[src/rtl/mil_txd_enc.sv]
// MIL-STD-1553 style Manchester word transmitter: 3-bit-time sync, 16 data bits MSB first,
// odd parity bit. Line drives are registered and derived from the next-state view of the datapath.
module mil_txd_enc #(
   parameter int Fclk  = 50000000,
   parameter int TXvel = 1000000
) (
   input  logic        clk,
   input  logic        rst_n,
   input  logic        start,
   input  logic        CW_DW,
   input  logic [15:0] din,
   output logic        TX_P,
   output logic        TX_N,
   output logic        busy,
   output logic        done,
   output logic [5:0]  cb_tact,
   output logic [4:0]  cb_bit
);

   localparam int T_BIT  = Fclk / TXvel;
   localparam int T_HALF = T_BIT / 2;
   localparam int T_SYH  = (3 * T_BIT) / 2;
   localparam int SW     = $clog2(2 * T_SYH);

   localparam logic [5:0]    TACT_LAST = 6'(T_BIT - 1);
   localparam logic [5:0]    TACT_HALF = 6'(T_HALF);
   localparam logic [4:0]    BIT_LAST  = 5'd15;
   localparam logic [SW-1:0] SYNC_LAST = SW'(2 * T_SYH - 1);
   localparam logic [SW-1:0] SYNC_HALF = SW'(T_SYH);

   typedef enum logic [1:0] {
      IDLE = 2'd0,
      SYNC = 2'd1,
      DATA = 2'd2,
      PAR  = 2'd3
   } state_t;

   state_t          state_q, state_d;
   logic [SW-1:0]   sync_cnt_q, sync_cnt_d;
   logic [5:0]      cb_tact_q, cb_tact_d;
   logic [4:0]      cb_bit_q, cb_bit_d;
   logic [15:0]     sr_q, sr_d;
   logic            cw_q, cw_d;
   logic            par_q, par_d;
   logic            tx_p_q, tx_p_d;
   logic            tx_n_q, tx_n_d;
   logic            busy_q, busy_d;
   logic            done_q, done_d;

   logic            bit_wrap;
   logic            drive;
   logic            line_level;

   // Sequencing: state, counters, shift register and parity accumulator.
   always_comb begin
      state_d    = state_q;
      sync_cnt_d = sync_cnt_q;
      cb_tact_d  = cb_tact_q;
      cb_bit_d   = cb_bit_q;
      sr_d       = sr_q;
      cw_d       = cw_q;
      par_d      = par_q;
      done_d     = 1'b0;
      bit_wrap   = (cb_tact_q == TACT_LAST);

      case (state_q)
         IDLE: begin
            if (start) begin
               state_d    = SYNC;
               sync_cnt_d = '0;
               cb_tact_d  = '0;
               cb_bit_d   = '0;
               sr_d       = din;
               cw_d       = CW_DW;
               par_d      = 1'b0;
            end
         end
         SYNC: begin
            if (sync_cnt_q == SYNC_LAST) begin
               state_d    = DATA;
               sync_cnt_d = '0;
            end else begin
               sync_cnt_d = sync_cnt_q + SW'(1);
            end
         end
         DATA: begin
            if (bit_wrap) begin
               cb_tact_d = '0;
               cb_bit_d  = cb_bit_q + 5'd1;
               par_d     = par_q ^ sr_q[15];
               sr_d      = {sr_q[14:0], 1'b0};
               if (cb_bit_q == BIT_LAST) begin
                  state_d = PAR;
               end
            end else begin
               cb_tact_d = cb_tact_q + 6'd1;
            end
         end
         PAR: begin
            if (bit_wrap) begin
               state_d   = IDLE;
               cb_tact_d = '0;
               cb_bit_d  = '0;
               done_d    = 1'b1;
            end else begin
               cb_tact_d = cb_tact_q + 6'd1;
            end
         end
         default: begin
            state_d = IDLE;
         end
      endcase
   end

   // Line encoder works on next-state values so the registered lines line up with the state.
   // line_level = 1 means TX_P driven, 0 means TX_N driven; first half of a bit carries the bit.
   always_comb begin
      drive      = 1'b0;
      line_level = 1'b0;
      case (state_d)
         SYNC: begin
            drive      = 1'b1;
            line_level = (sync_cnt_d < SYNC_HALF) ? cw_d : ~cw_d;
         end
         DATA: begin
            drive      = 1'b1;
            line_level = (cb_tact_d < TACT_HALF) ? sr_d[15] : ~sr_d[15];
         end
         PAR: begin
            drive      = 1'b1;
            line_level = (cb_tact_d < TACT_HALF) ? ~par_d : par_d;
         end
         default: begin
            drive      = 1'b0;
            line_level = 1'b0;
         end
      endcase
      tx_p_d = drive & line_level;
      tx_n_d = drive & ~line_level;
      busy_d = drive;
   end

   always_ff @(posedge clk) begin
      if (!rst_n) begin
         state_q    <= IDLE;
         sync_cnt_q <= '0;
         cb_tact_q  <= '0;
         cb_bit_q   <= '0;
         sr_q       <= '0;
         cw_q       <= 1'b0;
         par_q      <= 1'b0;
         tx_p_q     <= 1'b0;
         tx_n_q     <= 1'b0;
         busy_q     <= 1'b0;
         done_q     <= 1'b0;
      end else begin
         state_q    <= state_d;
         sync_cnt_q <= sync_cnt_d;
         cb_tact_q  <= cb_tact_d;
         cb_bit_q   <= cb_bit_d;
         sr_q       <= sr_d;
         cw_q       <= cw_d;
         par_q      <= par_d;
         tx_p_q     <= tx_p_d;
         tx_n_q     <= tx_n_d;
         busy_q     <= busy_d;
         done_q     <= done_d;
      end
   end

   assign TX_P    = tx_p_q;
   assign TX_N    = tx_n_q;
   assign busy    = busy_q;
   assign done    = done_q;
   assign cb_tact = cb_tact_q;
   assign cb_bit  = cb_bit_q;

endmodule

[config.mk]
export PLATFORM = asap7
export DESIGN_NAME = mil_txd_enc
export DESIGN_NICKNAME = d
export VERILOG_FILES = /design/src/rtl/mil_txd_enc.sv
export SDC_FILE = /design/constraint.sdc
export NUM_CORES = 1
export LEC_CHECK = 0
export ABC_AREA = 1
export BUFFER_PORTS_ARGS = -buffer_cell BUFx3_ASAP7_75t_R
export CAP_MARGIN = 10
export CORE_ASPECT_RATIO = 0.6
export CORE_MARGIN = 1
export CORE_UTILIZATION = 36
export CORNER = TC
export CTS_CLUSTER_DIAMETER = 40
export CTS_CLUSTER_SIZE = 16
export DETAILED_ROUTE_END_ITERATION = 8
export GPL_ROUTABILITY_DRIVEN = 0
export SLEW_MARGIN = 20
export SYNTH_ARGS = -nofsm -noshare
export SYNTH_HDL_FRONTEND = slang
export SYNTH_SLANG_ARGS = --single-unit
[constraint.sdc]
# times in ps, capacitances in fF
create_clock -name clk -period 520 [get_ports clk]
set_input_delay 52 -clock clk [delete_from_list [all_inputs] [get_ports clk]]
set_output_delay 52 -clock clk [all_outputs]
set_load 10 [all_outputs]
# After elaboration in Yosys (flattened, before gate mapping)
# Index checks and enable logic that the tools add are counted.
# word_totals
ff_bits,43
in_bits,20
word_cells,74
out_inout_bits,15
# op_classes
n_addsub,3
reduce_logical,8
n_lt_le_gt_ge,2
mux,30
eq_ne,12
n_bitwise,7
# ops
cell,count
2-to-1 mux 16 bit,2
case mux 16 bit (2 select lines),1
2-to-1 mux 8 bit,2
case mux 8 bit (2 select lines),1
2-to-1 mux 5 bit,3
case mux 5 bit (3 select lines),1
2-to-1 mux 6 bit,2
case mux 6 bit (2 select lines),1
2-to-1 mux 2 bit,5
2-to-1 mux 1 bit,9
"adder 8 x 1 -> 8 bit, second input constant",1
"== test 2 bit, second input constant",4
"== test 8 bit, second input constant",1
"less-than comparator 8 x 7 -> 1 bit, second input constant",1
case mux 2 bit (4 select lines),1
"adder 6 x 1 -> 6 bit, second input constant",1
"== test 6 bit, second input constant",1
"less-than comparator 6 x 5 -> 1 bit, second input constant",1
"!= test 2 bit, second input constant",3
"adder 5 x 1 -> 5 bit, second input constant",1
"== test 5 x 4 -> 1 bit, second input constant",1
"== test 2 x 1 -> 1 bit, second input constant",2
inverter 1 bit,4
AND reduction 4 bit,1
other kinds (11),12

# Depth between registers and ports, before layout
# Gate-level depths: netlist of the first run.
# depth
ltp_word,8
depth_mapped,13
depth_no_buf,13

# Worst setup path after synthesis of the first run
# OpenSTA, ideal clock, no wires.
# synth_path
kind,reg2reg
from,"reg cb_tact_q[2], in the netlist cb_tact[2]"
to,"reg tx_p_q, in the netlist TX_P"
path_stages_with_launch,13
n_path_buf,0
arrival_time_ps,295.6
slack_ps,202.8
setup_time_ps,21.6
required_time_ps,498.4
period_less_slack_ps,317.2
cell_sequence,DFFHQNx1 > INVx2 > NAND2x1 > NOR2x1 > NAND2x1 > NOR2x1 > AND2x2 > AOI21x1 > OAI21x1 > AND2x4 > NOR2x2 > INVx2 > AOI21x1
# synth_via
elab_chain_cells,7
word_cells_on_any_way,24
cone_classes,add/sub (1); order compare (1); eq/ne (4); mux (14); bitwise (3); reduce/logical (1)
# synth_rtl
element,line_no,rtl
start: declaration,40,"logic [5:0] cb_tact_q, cb_tact_d;"
start signal: assignment,159,cb_tact_q <= cb_tact_d;
adder 6 x 1 -> 6 bit / == test 6 bit (equally long branches),"96, 106, 64",
"2-to-1 mux 6 bit, or another cell as far along","87, 100",
"case mux 6 bit (2 select lines), or another cell as far along",66,case (state_q)
"less-than comparator 6 x 5 -> 1 bit, or another cell as far along","127, 131",
"2-to-1 mux 1 bit, or another cell as far along",131,line_level = (cb_tact_d < TACT_HALF) ? ~par_d : par_d;
case mux 1 bit (3 select lines) / 2-to-1 mux 1 bit (equally long branches),120,case (state_d)
bitwise AND 1 bit (*),138,tx_p_d = drive & line_level;
end signal: assignment,164,tx_p_q <= tx_p_d;
end: declaration,45,"logic tx_p_q, tx_p_d;"
# Mark *: on every way between the ends. The rest lies on a longest branch, timed or not. The select of a mux whose other input is x is not followed.
# A chain may end at the register's enable or synchronous reset.

# Worst setup path after layout of the first run
# layout_path
from,reg state_q[1]
to,"reg tx_p_q, in the netlist TX_P"
# layout_via
elab_chain_cells,7
word_cells_on_any_way,31
cone_classes,order compare (2); eq/ne (6); mux (16); bitwise (4); reduce/logical (3)
# layout_rtl
element,line_no,rtl
start: declaration,38,"state_t state_q, state_d;"
start signal: assignment,157,state_q <= state_d;
== test 2 bit / 2-to-1 mux 2 bit (equally long branches),"66, 92",
OR reduction 2 bit (no line) / 2-to-1 mux 2 bit (equally long branches),n/a,
case mux 6 bit (2 select lines) / case mux 2 bit (4 select lines) (equally long branches),66,
"less-than comparator 6 x 5 -> 1 bit, or another cell as far along","127, 131",
"2-to-1 mux 1 bit, or another cell as far along",131,
case mux 1 bit (3 select lines) / 2-to-1 mux 1 bit (equally long branches),120,
bitwise AND 1 bit (*),138,
# Mark *: on every way between the ends. The rest lies on a longest branch, timed or not.

==> qor.csv, run 1 <==
stage,metric,value,unit
clock_tree,cts_resized,0,
placement,port_buffers,34,
timing,period_minus_slack,366.3,ps
synthesis,synth_top_cell_area_share,32.74,%
floorplanning,fp.dieArea,153.0,sq um
floorplanning,std_cell_rows,29,
detailed_routing,ant_nets,0,
timing,finalSetupViolCount,0,
synthesis,syn_avg_cell_area,0.1164,sq um
power,leakagePower,39.98,nW
power,power.clock.fraction,32.3,%
layout,final_layout_size_suffix_gt1_share,31.77,%
synthesis,synth.yosys.seq_area_share,32.74,%
timing,maxSlewHeadroom,45.08,%
hold_path,type_of_the_worst_min_delay_path,input pin to flop,
clock_tree,postCtsSetupRepairBufs,0,
synthesis,synth_area_leaders,"DFFHQNx1_ASAP7_75t_R 33%, NOR2x1_ASAP7_75t_R 8.5%, AND2x2_ASAP7_75t_R 7.1%",
detailed_routing,drtPass1Iterations,4,
critical_path,path_max_fanout,17,
timing,hold_viol,0,
detailed_routing,m2Wirelength,355,um
global_route,grt_first_pass_wirelength,1133,um
detailed_routing,routed_wirelength,694,um
job,max_cap_violations,0,
power,switchingPower,54.33,uW
power,internal-power,145.4,uW
clock_tree,cts.clk_slew.worst_paths,26,ps
timing,max_freq,2730,MHz
power,comb_power_share,16.0,%
outcome,outcome,"finished, final reports clean",
synthesis,syn-instance-count,329,
global_route,grt_overflow_total,0,
detailed_routing,sum_of_m3_wire_segment_lengths_after_detailed_routing,261,um
synthesis,synthesis.area,38.30,sq um
timing,grt_setup_unrepaired,no,
synthesis,synth_fp_nets,349,
timing,timing.hold.ws,30.69,ps
synthesis,synth_cell_type_count,32,
floorplanning,core_region_area,104.0,sq um
clock_tree,numClockSinks,43,
timing,post-route-period-util,70.44,%
layout,synthToLayoutAreaGrowth,12.52,%
critical_path,critical_path_required,563,ps
floorplanning,floorplan.initialDensity,36.82,%
detailed_routing,detail_route.vias_per_cell,6.152,
clock_tree,tritoncts_clock_tree,built,
synthesis,ys_seq_elements,43,
power,seqPwrFrac,51.7,%
global_route,grt_pass1_vias,2462,
critical_path,critical_path_class,flop to flop,
synthesis,synth_top_area_cell,DFFHQNx1_ASAP7_75t_R,
detailed_routing,route.vias.total,2584,
global_route,grt.total_usage,5.900,%
power,swShare,27.20,%
layout,num_antenna_cells,0,
critical_path,worst_path_arrival,409,ps
clock_tree,clkLatencyLatePin,59,ps
synthesis,synth-warning-count,1,
clock_tree,hold_buffers_post_cts,0,
clock_tree,clock_path_buffers,2,
global_route,maximum_number_of_pins_on_one_net_before_global_route_repair,26,
detailed_routing,drc,0,
floorplanning,ios,35,
timing,setup_total_negative_slack,0,ps
clock_tree,cts_buffers,5,
clock_tree,cts-root-buf,BUFx4_ASAP7_75t_R,
critical_path,crit_path_end_kind,flop,
critical_path,type_of_element_launching_the_critical_path,flop,
power,vdd_ir_drop_max,1069,uV
floorplanning,vertical_extent_of_the_die,9.990,um
timing,slew_violations,0,
placement,dp_hpwl,538.4,um
layout,nNetsFinal,381,
timing,worst-slew-pin-transition,175.7,ps
floorplanning,die_w,15.32,um
detailed_routing,dr.first_iter.drc_count,50,
clock_tree,clock_tree.htree_level_count,2,
power,p_per_area,4634,nW/um^2
detailed_routing,routed-wl-m4,60,um
timing,clock_skew,3.461,ps
detailed_routing,detail_route.wl_per_cell,1.652,um
metal layers:
metal	vias to the layer above	share of wire [%]	global-route usage, %
M7	-	0	0
M6	0	0	0
M5	0	2.4	1.776
M4	23	8.6	2.754
M3	113	38	8.671
M2	1342	51	16.03
M1	1106	-	-
metrics by stage:
step | power (mW) | util, % | std cells | cell area (sq um) | worst slack [ps]
after floorplan | 0.1333 | - | 329 | 38.30 | 202.8
after global placement | 0.1396 | 40.57 | 412 | 42.19 | 169.5
after detailed placement | 0.1396 | 40.57 | 412 | 42.19 | 163.1
after CTS | 0.2006 | 41.44 | 420 | 43.10 | 154.9
after global routing | 0.2055 | 41.44 | 420 | 43.10 | 134.3
final | 0.1997 | 41.44 | 420 | 43.10 | 153.7
registers in the layout, indices dropped and copies added (netlist names), 2 cells and up:
| signal | cells |
|---|---|
| sync_cnt_q | 8 |
| sr_q | 16 |
| state_q | 2 |
| cb_bit | 5 |
| cb_tact | 6 |
power groups by stage:
stage | clock network [mW] | logic, mW | registers [mW]
final | 0.0644 | 0.0320 | 0.103
after global routing | 0.0685 | 0.0336 | 0.103
after CTS | 0.0651 | 0.0321 | 0.103
after detailed placement | 0 | 0.0320 | 0.108
after global placement | 0 | 0.0320 | 0.108
after floorplan | 0 | 0.0263 | 0.107
layout make-up:
class	count	area [sq um]
Fill cell	519	60.92
Multi-Input combinational cell	206	21.62
Sequential cell	43	12.54
Inverter	71	3.368
Timing Repair Buffer	34	2.974
Tap cell	58	1.691
Clock buffer	7	0.8311
Clock inverter	1	0.07290
cells in the mapped netlist:
master                number
OA21x2_ASAP7_75t_R         7
NOR2x1_ASAP7_75t_R        37
NOR2x2_ASAP7_75t_R         8
AOI22x1_ASAP7_75t_R        2
INVx3_ASAP7_75t_R          1
INVx1_ASAP7_75t_R         60
AND3x2_ASAP7_75t_R         1
AO21x1_ASAP7_75t_R        23
AO32x1_ASAP7_75t_R        15
AND3x1_ASAP7_75t_R         2
AO22x1_ASAP7_75t_R         2
INVx5_ASAP7_75t_R          2
AND2x4_ASAP7_75t_R         1
AO21x2_ASAP7_75t_R         2
OAI22x1_ASAP7_75t_R        1
NAND3x2_ASAP7_75t_R        1
OA211x2_ASAP7_75t_R        2
XOR2x2_ASAP7_75t_R         4
NAND2x1_ASAP7_75t_R       22
BUFx2_ASAP7_75t_R          7
DFFHQNx1_ASAP7_75t_R      43
AND4x1_ASAP7_75t_R         1
NAND3x1_ASAP7_75t_R        2
NOR3x1_ASAP7_75t_R         2
NAND2x2_ASAP7_75t_R        4
BUFx6f_ASAP7_75t_R         1
BUFx4f_ASAP7_75t_R         1
OAI21x1_ASAP7_75t_R       18
AND2x2_ASAP7_75t_R        31
AOI21x1_ASAP7_75t_R       17
AND3x4_ASAP7_75t_R         1
INVx2_ASAP7_75t_R          8
layout by cell type, fill, tap and decap left out, types with 7 or more instances in the layout:
cell	Yosys	routed
INVx1_ASAP7_75t_R	60	60
DFFHQNx1_ASAP7_75t_R	43	43
INVx2_ASAP7_75t_R	8	8
AO32x1_ASAP7_75t_R	15	15
AND2x2_ASAP7_75t_R	31	31
BUFx3_ASAP7_75t_R	0	34
OAI21x1_ASAP7_75t_R	18	18
AOI21x1_ASAP7_75t_R	17	17
NOR2x1_ASAP7_75t_R	37	37
AO21x1_ASAP7_75t_R	23	23
NOR2x2_ASAP7_75t_R	8	8
NAND2x1_ASAP7_75t_R	22	22
OA21x2_ASAP7_75t_R	7	7
critical path: stages (launching register included):
cell and delay, ps:
DFFHQNx1_ASAP7_75t_R 100, NOR2x2_ASAP7_75t_R 61, NAND3x2_ASAP7_75t_R 47, NOR2x2_ASAP7_75t_R 18
INVx1_ASAP7_75t_R 16, AO21x2_ASAP7_75t_R 31, OAI21x1_ASAP7_75t_R 17, AND2x4_ASAP7_75t_R 24
NOR2x2_ASAP7_75t_R 13, INVx2_ASAP7_75t_R 8, AOI21x1_ASAP7_75t_R 12
final timing paths:
path	start	endpoint	slack (ps)	cells after the start
max	state_q[1]	TX_P	154	10
max reg2reg	state_q[1]	TX_P	154	10
min reg2reg	cb_bit[1]	cb_bit[1]	76	2
min	din[0]	sr_q[0]	31	3
cells by family (layout without fill, tap and decap cells):
group           after synthesis  count (layout)  synth area share [%]
compound gates               89              89                 25.31
flops                        43              43                 32.74
buf+inv                      80             113                 10.81
simple gates                113             113                 29.46
xor+xnor                      4               4                 1.675
No activity file was read; power rests on OpenSTA's default activity.
==> run 2, diff against run 1 <==
Clock period 520 ps to 350 ps, I/O delays scaled along.
==> qor.csv, run 2 (synthesis gave the netlist of run 1 again) <==
stage,metric,value,unit,change
floorplanning,std_cell_rows,29,,unchanged
power,internal-power,230.2,uW,+58%
power,swShare,27.10,%,-0.10 points
power,power.clock.fraction,36.1,%,+3.8 points
power,leakagePower,41.26,nW,+3.2%
timing,slew_violations,0,,unchanged
detailed_routing,detail_route.vias_per_cell,6.313,,+2.6%
layout,final_cell_mix,"60 x INVx1_ASAP7_75t_R, 43 x DFFHQNx1_ASAP7_75t_R, 39 x BUFx3_ASAP7_75t_R, 37 x NOR2x1_ASAP7_75t_R, 31 x AND2x2_ASAP7_75t_R",,
detailed_routing,dr.first_iter.drc_count,63,,+26%
critical_path,timing.reg2reg.worst_path_depth,12,,+2
detailed_routing,drtPass1Iterations,3,,-1
layout,num_antenna_cells,0,,unchanged
global_route,grt_pass1_vias,2418,,-1.8%
clock_tree,postCtsSetupRepairBufs,0,,unchanged
timing,finalSetupViolCount,0,,unchanged
floorplanning,vertical_extent_of_the_die,9.990,um,unchanged
power,p_per_area,7212,nW/um^2,+56%
critical_path,crit_end,TX_P,,
critical_path,path_buf_inv,2,,unchanged
clock_tree,cts_resized,0,,unchanged
power,seqPwrFrac,48.6,%,-3.1 points
clock_tree,cts_buffers,5,,unchanged
clock_tree,cts.clk_slew.worst_paths,30,ps,+4 ps
clock_tree,clock_tree.htree_level_count,2,,unchanged
placement,dp_hpwl,572,um,+6.2%
global_route,grt.total_usage,6.158,%,+0.26 points
clock_tree,clock_path_buffers,2,,unchanged
critical_path,critical_path_required,395,ps,-167 ps
timing,max_freq,3089,MHz,+13%
detailed_routing,ant_nets,0,,unchanged
clock_tree,hold_buffers_post_cts,0,,unchanged
power,switchingPower,85.58,uW,+58%
layout,nNetsFinal,386,,+1.3%
power,comb_power_share,15.3,%,-0.7 points
timing,worst-slew-pin-transition,81.88,ps,-93.85 ps
floorplanning,ios,35,,unchanged
layout,design_area,43.78,sq um,+1.6%
critical_path,critical_path_class,flop to flop,,
critical_path,crit-reg2reg-launch,cb_tact[1],,
layout,registers.top_by_ff_count,sr_q,,
layout,post_layout_nonfiller_instances,425,,+1.2%
layout,final_layout_size_suffix_gt1_share,32.70,%,+0.93 points
critical_path,regToRegSetupSlack,26,ps,-127 ps
global_route,maximum_number_of_pins_on_one_net_before_global_route_repair,26,,unchanged
global_route,grt_overflow_total,0,,unchanged
clock_tree,numClockSinks,43,,unchanged
placement,postPlaceCellArea,42.63,sq um,+1.0%
timing,maxSlewHeadroom,74.41,%,+29 points
floorplanning,fp.dieArea,153.0,sq um,unchanged
floorplanning,die_w,15.32,um,unchanged
timing,hold_viol,0,,unchanged
timing,post-route-period-util,92.48,%,+22 points
critical_path,path_max_fanout,16,,-1
placement,cell_count_after_placement,417,,+1.2%
timing,setup_total_negative_slack,0,ps,unchanged
detailed_routing,route.vias.total,2683,,+3.8%
floorplanning,floorplan.initialDensity,36.82,%,unchanged
critical_path,timing.critical_path.depth,12,,+2
detailed_routing,detail_route.wl_per_cell,1.696,um,+2.7%
layout,largest_register_ffs,16,,unchanged
timing,clock_skew,4.512,ps,+1.050 ps
critical_path,crit_path_end_kind,flop,,
detailed_routing,drc,0,,unchanged
critical_path,type_of_element_launching_the_critical_path,flop,,
clock_tree,clkLatencyLatePin,59,ps,about the same
critical_path,worst_path_arrival,369,ps,-40 ps
timing,grt_setup_unrepaired,no,,
clock_tree,cts-root-buf,BUFx4_ASAP7_75t_R,,
critical_path,crit_path_max_incr_delay,71,ps,-29 ps
critical_path,worst_setup_path_startpoint,cb_tact[1],,
detailed_routing,routed_wirelength,721,um,+3.9%
placement,port_buffers,34,,unchanged
power,vdd_ir_drop_max,3179,uV,+200%
critical_path,critical_path.cell_chain,NAND2x1 > NOR2x2 > NAND2x2 > INVx3 > NAND2x2 > NAND2x1 > AO21x2 > OAI21x1 > OAI21x1 > NOR2x2 > INVx2 > AOI21x1,,
hold_path,type_of_the_worst_min_delay_path,input pin to flop,,
critical_path,cp_top_family,simple AND/OR/NAND/NOR gates,,
critical_path,cpMaxStageDelayCell,DFFHQNx1_ASAP7_75t_R,,
outcome,outcome,"finished, final reports clean",,
floorplanning,core_region_area,104.0,sq um,unchanged
job,max_cap_violations,0,,unchanged
clock_tree,tritoncts_clock_tree,built,,
global_route,grt_first_pass_wirelength,1183,um,+4.4%
layout,layout.cells.most_common,INVx1_ASAP7_75t_R,,
critical_path,crit-reg2reg-capture,TX_P,,
timing,timing.hold.ws,12.41,ps,-18.28 ps
timing,period_minus_slack,323.7,ps,-42.62 ps
layout,synthToLayoutAreaGrowth,14.31,%,
==> run 2: cell count changes in the layout (fill, tap and decap cells not counted), sizes merged <==
cell	previous run	this run
BUF	41	45
INV	72	73
==> run 2: final cells by class <==
class	instances	area [sq um]
Clock buffer	6	0.9477
Clock inverter	2	0.2041
Fill cell	502	60.23
Inverter	71	3.368
Multi-Input combinational cell	206	21.62
Sequential cell	43	12.54
Tap cell	58	1.691
Timing Repair Buffer	39	3.412
==> run 2: layer usage <==
metal	wire length (um)	share of wire [%]	vias up	global-route usage, %
M1	-	-	1116	-
M2	368	51	1423	17.54
M3	279	39	128	9.061
M4	63	8.7	16	2.571
M5	10	1.4	0	1.221
M6	0	0	0	0
M7	0	0	-	0
==> run 2: worst min-delay path by stage <==
| stage | from | to | slack, ps | cells past startpoint |
|---|---|---|---|---|
| 2_1_floorplan | rst_n | cb_tact[4] | 38 | 1 |
| 3_3_place_gp | cb_bit[3] | cb_bit[3] | 74 | 2 |
| 3_5_place_dp | cb_bit[3] | cb_bit[3] | 74 | 2 |
| 4_1_cts | din[0] | sr_q[0] | 12 | 3 |
| 5_1_grt | din[0] | sr_q[0] | 11 | 3 |
| 6_report | rst_n | cb_tact[4] | 12 | 2 |
==> run 2: per-stage QoR <==
step	util [%]	worst slack [ps]	power, mW
floorplan	-	32.77	0.1981
global placement	40.99	32.76	0.2081
detailed placement	40.99	29.26	0.2081
CTS	42.09	27.69	0.3173
global route	42.09	11.99	0.3246
finish	42.09	26.32	0.3158
==> run 2: power groups by stage <==
stage	sequential [mW]	combinational [mW]	clock [mW]
final	0.153	0.0483	0.114
after global routing	0.154	0.0506	0.120
after CTS	0.153	0.0485	0.115
after detailed placement	0.160	0.0483	0
after global placement	0.160	0.0483	0
after floorplan	0.159	0.0391	0
